### src/rtl/tcp_vlg_tx_arb_if.sv
// Requester-side and IPv4-side signals of tcp_vlg_tx_arb.
// The arbiter takes the master view; the controllers and IPv4 TX take the slave view.
interface tcp_vlg_tx_arb_if #(
    parameter int N = 4
);
    localparam int SW = $clog2(N);

    logic [N-1:0]    req;
    logic [N*16-1:0] len;
    logic [N-1:0]    send;
    logic [N-1:0]    sent;
    logic [N-1:0]    src_val;
    logic [N-1:0]    src_sof;
    logic [N-1:0]    src_eof;
    logic [N*8-1:0]  src_dat;
    logic            out_req;
    logic            out_ack;
    logic [15:0]     out_len;
    logic [SW-1:0]   out_src;
    logic            out_val;
    logic            out_sof;
    logic            out_eof;
    logic [7:0]      out_dat;
    logic            out_abort;
    logic            len_err;

    modport master (
        input  req, len, src_val, src_sof, src_eof, src_dat, out_ack,
        output send, sent, out_req, out_len, out_src,
               out_val, out_sof, out_eof, out_dat, out_abort, len_err
    );

    modport slave (
        output req, len, src_val, src_sof, src_eof, src_dat, out_ack,
        input  send, sent, out_req, out_len, out_src,
               out_val, out_sof, out_eof, out_dat, out_abort, len_err
    );
endinterface

### src/rtl/tcp_vlg_tx_arb.sv
// Round-robin arbiter sharing one IPv4 TX path among N TCP TX controllers: grant,
// start pulse, one-cycle stream forwarding, length check, timeout abort, inter-packet gap.
module tcp_vlg_tx_arb #(
    parameter int N             = 4,
    parameter int IFG_TICKS     = 12,
    parameter int TIMEOUT_TICKS = 1000
) (
    input  logic             clk,
    input  logic             rst,
    tcp_vlg_tx_arb_if.master bus,
    output logic             busy
);
    localparam int SW       = $clog2(N);
    localparam int IW       = $clog2(TIMEOUT_TICKS + 1);
    localparam int GAP_LAST = (IFG_TICKS > 0) ? IFG_TICKS - 1 : 0;
    localparam int GW       = (GAP_LAST > 0) ? $clog2(GAP_LAST + 1) : 1;

    typedef enum logic [1:0] {IDLE, REQ, STRM, GAP} state_t;

    state_t        state;
    state_t        state_nxt;

    logic [SW-1:0] last;
    logic [SW-1:0] src_q;
    logic [15:0]   len_q;
    logic [15:0]   byte_cnt;
    logic [IW-1:0] idle_cnt;
    logic [GW-1:0] gap_cnt;

    logic [N-1:0]  send_q;
    logic [N-1:0]  sent_q;
    logic          val_q;
    logic          sof_q;
    logic          eof_q;
    logic [7:0]    dat_q;
    logic          abort_q;
    logic          len_err_q;

    logic          pick_vld;
    logic [SW-1:0] pick_idx;
    logic [SW-1:0] cand;
    logic [15:0]   pick_len;

    logic          sel_req;
    logic          sel_val;
    logic          sel_sof;
    logic          sel_eof;
    logic [7:0]    sel_dat;
    logic [N-1:0]  src_onehot;

    logic          grant;
    logic          start;
    logic          fin_eof;
    logic          fin_abort;
    logic          idle_hit;
    logic          gap_done;

    // Scan last+1, last+2, ... so the most recently served requester is checked last.
    always_comb begin
        pick_vld = 1'b0;
        pick_idx = '0;
        cand     = '0;
        for (int k = 1; k <= N; k++) begin
            cand = SW'((int'(last) + k) % N);
            if (!pick_vld && bus.req[cand]) begin
                pick_vld = 1'b1;
                pick_idx = cand;
            end
        end
    end

    assign pick_len   = bus.len[{pick_idx, 4'b0000} +: 16];

    assign sel_req    = bus.req[src_q];
    assign sel_val    = bus.src_val[src_q];
    assign sel_sof    = bus.src_sof[src_q];
    assign sel_eof    = bus.src_eof[src_q];
    assign sel_dat    = bus.src_dat[{src_q, 3'b000} +: 8];
    assign src_onehot = N'(1) << src_q;

    // The idle count seen in a cycle equals the cycles elapsed since send, so the abort
    // registered on the edge where it would reach TIMEOUT_TICKS lands exactly that far out.
    assign idle_hit = !sel_val && (idle_cnt == IW'(TIMEOUT_TICKS - 1));
    assign gap_done = (gap_cnt == GW'(GAP_LAST));

    always_ff @(posedge clk or posedge rst) begin
        if (rst) state <= IDLE;
        else     state <= state_nxt;
    end

    // NOTE: every signal written here gets a default first, so no path leaves a latch.
    always_comb begin
        state_nxt = state;
        grant     = 1'b0;
        start     = 1'b0;
        fin_eof   = 1'b0;
        fin_abort = 1'b0;
        unique case (state)
            IDLE: begin
                if (pick_vld) begin
                    grant     = 1'b1;
                    state_nxt = REQ;
                end
            end
            REQ: begin
                if (bus.out_ack) begin
                    start     = 1'b1;
                    state_nxt = STRM;
                end else if (!sel_req) begin
                    state_nxt = IDLE;
                end
            end
            STRM: begin
                if (sel_val && sel_eof) begin
                    fin_eof   = 1'b1;
                    state_nxt = GAP;
                end else if (idle_hit) begin
                    fin_abort = 1'b1;
                    state_nxt = GAP;
                end
            end
            GAP: begin
                if (gap_done) state_nxt = IDLE;
            end
            default: state_nxt = IDLE;
        endcase
    end

    // NOTE: sequential state uses non-blocking assignments so every register samples
    // pre-edge values, independent of statement order.
    always_ff @(posedge clk or posedge rst) begin
        if (rst) begin
            last      <= SW'(N - 1);
            src_q     <= '0;
            len_q     <= '0;
            byte_cnt  <= '0;
            idle_cnt  <= '0;
            gap_cnt   <= '0;
            send_q    <= '0;
            sent_q    <= '0;
            val_q     <= 1'b0;
            sof_q     <= 1'b0;
            eof_q     <= 1'b0;
            dat_q     <= '0;
            abort_q   <= 1'b0;
            len_err_q <= 1'b0;
        end else begin
            send_q    <= '0;
            sent_q    <= '0;
            abort_q   <= 1'b0;
            len_err_q <= 1'b0;
            val_q     <= 1'b0;
            sof_q     <= 1'b0;
            eof_q     <= 1'b0;
            dat_q     <= '0;

            if (grant) begin
                src_q <= pick_idx;
                len_q <= pick_len;
                last  <= pick_idx;
            end

            if (start) begin
                send_q   <= src_onehot;
                byte_cnt <= '0;
                idle_cnt <= '0;
            end

            if (state == STRM) begin
                if (!fin_abort) begin
                    val_q <= sel_val;
                    sof_q <= sel_sof;
                    eof_q <= sel_eof;
                    dat_q <= sel_dat;
                end
                if (sel_val) begin
                    byte_cnt <= (byte_cnt == 16'hFFFF) ? byte_cnt : byte_cnt + 16'd1;
                    idle_cnt <= '0;
                end else begin
                    idle_cnt <= idle_cnt + 1'b1;
                end
            end

            if (fin_eof) begin
                sent_q    <= src_onehot;
                len_err_q <= (({1'b0, byte_cnt} + 17'd1) != {1'b0, len_q});
            end

            if (fin_abort) begin
                sent_q  <= src_onehot;
                abort_q <= 1'b1;
            end

            // The eof/abort cycle is the first of the gap cycles.
            gap_cnt <= (state == GAP) ? gap_cnt + 1'b1 : '0;
        end
    end

    assign bus.out_req   = (state == REQ);
    assign bus.out_src   = src_q;
    assign bus.out_len   = len_q;
    assign bus.send      = send_q;
    assign bus.sent      = sent_q;
    assign bus.out_val   = val_q;
    assign bus.out_sof   = sof_q;
    assign bus.out_eof   = eof_q;
    assign bus.out_dat   = dat_q;
    assign bus.out_abort = abort_q;
    assign bus.len_err   = len_err_q;
    assign busy          = (state != IDLE);
endmodule

### src/flat_wrapper.sv
// flat-port wrapper written by rule: the top's interface ports become plain ports
module tcp_vlg_tx_arb_flat 
#(
    parameter int N             = 4,
    parameter int IFG_TICKS     = 12,
    parameter int TIMEOUT_TICKS = 1000
)
  (clk, rst, busy, bus_req, bus_len, bus_src_val, bus_src_sof, bus_src_eof, bus_src_dat, bus_out_ack, bus_send, bus_sent, bus_out_req, bus_out_len, bus_out_src, bus_out_val, bus_out_sof, bus_out_eof, bus_out_dat, bus_out_abort, bus_len_err);
  tcp_vlg_tx_arb_if #(.N(N)) bus_i ();
  input  logic clk;
  input  logic rst;
  output logic busy;
  input wire logic [$bits(bus_i.req)-1:0] bus_req;
  input wire logic [$bits(bus_i.len)-1:0] bus_len;
  input wire logic [$bits(bus_i.src_val)-1:0] bus_src_val;
  input wire logic [$bits(bus_i.src_sof)-1:0] bus_src_sof;
  input wire logic [$bits(bus_i.src_eof)-1:0] bus_src_eof;
  input wire logic [$bits(bus_i.src_dat)-1:0] bus_src_dat;
  input wire logic [$bits(bus_i.out_ack)-1:0] bus_out_ack;
  output wire logic [$bits(bus_i.send)-1:0] bus_send;
  output wire logic [$bits(bus_i.sent)-1:0] bus_sent;
  output wire logic [$bits(bus_i.out_req)-1:0] bus_out_req;
  output wire logic [$bits(bus_i.out_len)-1:0] bus_out_len;
  output wire logic [$bits(bus_i.out_src)-1:0] bus_out_src;
  output wire logic [$bits(bus_i.out_val)-1:0] bus_out_val;
  output wire logic [$bits(bus_i.out_sof)-1:0] bus_out_sof;
  output wire logic [$bits(bus_i.out_eof)-1:0] bus_out_eof;
  output wire logic [$bits(bus_i.out_dat)-1:0] bus_out_dat;
  output wire logic [$bits(bus_i.out_abort)-1:0] bus_out_abort;
  output wire logic [$bits(bus_i.len_err)-1:0] bus_len_err;
  assign bus_i.req = bus_req;
  assign bus_i.len = bus_len;
  assign bus_i.src_val = bus_src_val;
  assign bus_i.src_sof = bus_src_sof;
  assign bus_i.src_eof = bus_src_eof;
  assign bus_i.src_dat = bus_src_dat;
  assign bus_i.out_ack = bus_out_ack;
  assign bus_send = bus_i.send;
  assign bus_sent = bus_i.sent;
  assign bus_out_req = bus_i.out_req;
  assign bus_out_len = bus_i.out_len;
  assign bus_out_src = bus_i.out_src;
  assign bus_out_val = bus_i.out_val;
  assign bus_out_sof = bus_i.out_sof;
  assign bus_out_eof = bus_i.out_eof;
  assign bus_out_dat = bus_i.out_dat;
  assign bus_out_abort = bus_i.out_abort;
  assign bus_len_err = bus_i.len_err;
  tcp_vlg_tx_arb #(.N(N), .IFG_TICKS(IFG_TICKS), .TIMEOUT_TICKS(TIMEOUT_TICKS)) u_core (.clk(clk), .rst(rst), .bus(bus_i), .busy(busy));
endmodule
### config.mk
export PLATFORM = ihp-sg13g2
export DESIGN_NAME = tcp_vlg_tx_arb_flat
export DESIGN_NICKNAME = d
export VERILOG_FILES = /design/src/rtl/tcp_vlg_tx_arb_if.sv /design/src/rtl/tcp_vlg_tx_arb.sv /design/src/flat_wrapper.sv
export SDC_FILE = /design/constraint.sdc
export NUM_CORES = 1
export LEC_CHECK = 0
export ABC_AREA = 0
export BUFFER_PORTS_ARGS = -buffer_cell sg13g2_buf_2
export CORE_MARGIN = 25
export CORE_UTILIZATION = 30
export DETAILED_ROUTE_END_ITERATION = 8
export HOLD_SLACK_MARGIN = 0.06
export SLEW_MARGIN = 20
export SYNTH_ARGS = -nofsm -noshare
export SYNTH_HDL_FRONTEND = slang
export SYNTH_SLANG_ARGS = --single-unit
### constraint.sdc
create_clock -name clk -period 2.13 [get_ports clk]
set_clock_uncertainty 0.1 [all_clocks]
set_input_delay 0.426 -clock clk [delete_from_list [all_inputs] [get_ports clk]]
set_output_delay 0.426 -clock clk [all_outputs]
set_load 0.03 [all_outputs]
==> impl_metrics.toml <==
[outcome]
status = "complete, but fails checks"
failing_checks = "max-fanout violations"

[routing]
detailed_route_vias_per_instance = 6.12
wl_um = 19300
vias = 3649
drt_drc_violations_left = 0
route.detailed.wl_per_inst_um = 32.5
detail-route-antenna-nets = 0
first_iter_violations = 161
detailedRoute.firstPassIterationCount = 4

[worst_setup_path]
cp_slowest_stage_delay_ps = 240
end_kind = "primary output"
cp_cell_sequence = "buf_1 > buf_1 > buf_1 > buf_2"
crit_arrival_ps = 1360
cp_num_cells = 4
path_common_cell = "buf_1"
critical-path-slowest-cell = "buf_1"
reg2reg_depth = 7
cp.buffers_inverters = 4
maximum_fanout_along_the_worst_path = 8
critPathTopFamily = "buffers and inverters"
crit_required_ps = 1600
critPathKind = "register to primary output"
start_kind = "register"

[global_routing]
grt_busiest_layer = "Metal2"
metal2_use_gr = 0.147
gr-usage-metal4 = 0
pin_count_of_the_biggest_net_entering_global_routing = 17
wire_length_of_the_first_global_routing_pass_um = 28600
groute.usage.overall = 0.0576
grt_pass1_vias = 3810
fraction_of_metal3_tracks_used_by_global_routing = 0.0895
grt_antenna_before_repair = 0
overflow_left_after_global_routing = 0

[clock_tree]
cts_root_buf = "buf_8"
clkSlewWorstSetupHoldPaths_ps = 30
htree_num_levels = 4
post_cts_resize_count = 0
cts_inserted_buffers = 17
postCtsSetupBuffers = 0
tritoncts_clock_tree = "done"
postCtsHoldBufs = 0
clock_path_buffers = 2
worst_skew_pair.late_latency_ps = 300
cts_num_sinks = 73

[power]
power.ir.vdd_worst_mv = 4.23
power-per-cell-area_mw_per_mm2 = 612
power.leakage_nw = 1050

[floorplanning]
floorplan.die.height_um = 212
row_count = 42
die_area_sq_mm = 0.0450
tap_cells = 0
die_width_um = 212
coreArea_sq_mm = 0.0256
initial_utilization = 0.308
top_level_ports = 156

[finish]
register_area_sq_mm = 0.00358
filler_cell_count = 1560
final_layout_size_suffix_gt1_frac = 0.305
final_net_count = 706
layout.core_utilization = 0.388
post-route-cell-area_sq_mm = 0.00993
area_delta_synth_final_pct = 25.9
insertedDiodeCount = 0
multi_input_gate_area_in_the_final_layout_sq_mm = 0.00375

[synth]
synth.ff_latch_count = 73
mappedNetlistArea_sq_mm = 0.00789
syn_nets = 520
synth_ff_type = "dfrbpq_1"
post_synth_most_frequent_cells = "73 x dfrbpq_1, 46 x nor2_1, 35 x o21ai_1"
synth.yosys.warnings = 1
yosys-top-cells-area = "dfrbpq_1 45%, mux4_1 14%, mux2_1 5.1%"
synth-seq-area-share = 0.453
yosys.area.top_type_share = 0.453
post_synthesis_cell_type_count = 34
synth.most_common_cell = "dfrbpq_1"
yosys_top_cell_by_area = "dfrbpq_1"
syn_area_per_cell_sq_um = 19.5
netlist_instances = 405

[sta]
timing.max_slew.rel_slack = 0.856
setup_viol_count_final = 0
timing.final.crit_share = 0.883
rsz0062_at_grt = "no"
worst_slew_pin_slew_ps = 361
worst_slack_ps = 249
max_freq_ghz = 0.532
period_needed_ps = 1880
fanout_violations = 1
timing.setup.tns_ps = 0
final_hold_violating_endpoints = 0
slew_violations = 0

[place]
place.port_buffers = 155
placedInstanceArea_sq_mm = 0.00915
dp_worst_setup_slack_ps = 277
dp.final_hpwl_um = 16400
gpl_congestion = 0.614

[flow_run]
timing.max_cap.violations = 0

[min_path]
hold_class = "register to register"
min_path_cells = 2
==> state kept, by name, indices dropped and copies added (netlist names), 2 cells and up <==
register            count
u_core.state            2
u_core.byte_cnt        16
u_core.bus.sent         4
u_core.idle_cnt        10
u_core.gap_cnt          4
u_core.bus.out_src      2
u_core.bus.out_len     16
u_core.last             2
u_core.bus.send         4
u_core.bus.out_dat      8
==> worst paths after layout <==
path,start,endpoint,slack (ps)
max in group asynchronous,rst,u_core.bus.out_len[4],1060
min reg2reg,u_core.idle_cnt[8],u_core.idle_cnt[8],190
min in group asynchronous,rst,u_core.bus.out_dat[6],380
max,u_core.bus.out_src[1],bus_out_src[1],250
max reg2reg,u_core.byte_cnt[7],u_core.byte_cnt[4],300
min,u_core.idle_cnt[8],u_core.idle_cnt[8],190
==> where the power goes <==
part	switching [mW]	internal [mW]
registers	0.256	2.34
clock network	0.457	1.13
logic	0.887	1.01
total	1.60	4.48
==> final cells by class <==
cell class | count | area share
flip-flops and latches | 73 | 0.360
clock inverters | 7 | 0.00384
clock buffers | 17 | 0.0754
inverters | 13 | 0.00731
multi-input cells | 287 | 0.378
repair buffers | 199 | 0.176
==> cells in the final DEF, fill, tap and decap left out, types with 5 or more instances in the layout <==
| cell type | instances |
|---|---|
| a21oi_1 | 17 |
| mux4_1 | 28 |
| nand2b_1 | 12 |
| buf_2 | 158 |
| xnor2_1 | 15 |
| o21ai_1 | 35 |
| buf_1 | 40 |
| nor2_1 | 46 |
| nand3_1 | 16 |
| inv_1 | 19 |
| and2_1 | 7 |
| buf_16 | 16 |
| a22oi_1 | 5 |
| xor2_1 | 10 |
| nor3_1 | 10 |
| mux2_1 | 22 |
| nand2_1 | 22 |
| nor2b_1 | 15 |
| dfrbpq_1 | 73 |
==> through the flow <==
step / cells / hold slack, ps / power, mW
after floorplan: 405 / 162 / 4.04
after global placement: 572 / 177 / 4.48
after detailed placement: 572 / 185 / 4.53
after CTS: 596 / 194 / 6.14
after global routing: 596 / 210 / 6.36
final: 596 / 193 / 6.08
==> tightest hold or removal path, delay by kind of cell (launching register included) <==
family,cells,cell delay (ps)
simple gates,1,30
compound gates,1,50
flops,1,180
==> logic make-up (layout without fill, tap and decap cells) <==
family / count (synthesis) / count (layout) / share of synthesized area
buffers and inverters: 45 / 236 / 0.0715
and+or+nand+nor: 146 / 146 / 0.161
AOI/OAI and AO/OA: 66 / 66 / 0.0823
DFF: 73 / 73 / 0.453
xor gates and xnor gates: 25 / 25 / 0.0460
muxes: 50 / 50 / 0.186
==> metal layers <==
metal / wire, um / part of all wire / vias up
Metal1: - / - / 1903
Metal3: 8440 / 0.44 / 59
Metal2: 10600 / 0.55 / 1687
Metal5: 0 / 0 / -
Metal4: 269 / 0.014 / 0
Power figures use the tool's default switching activity.
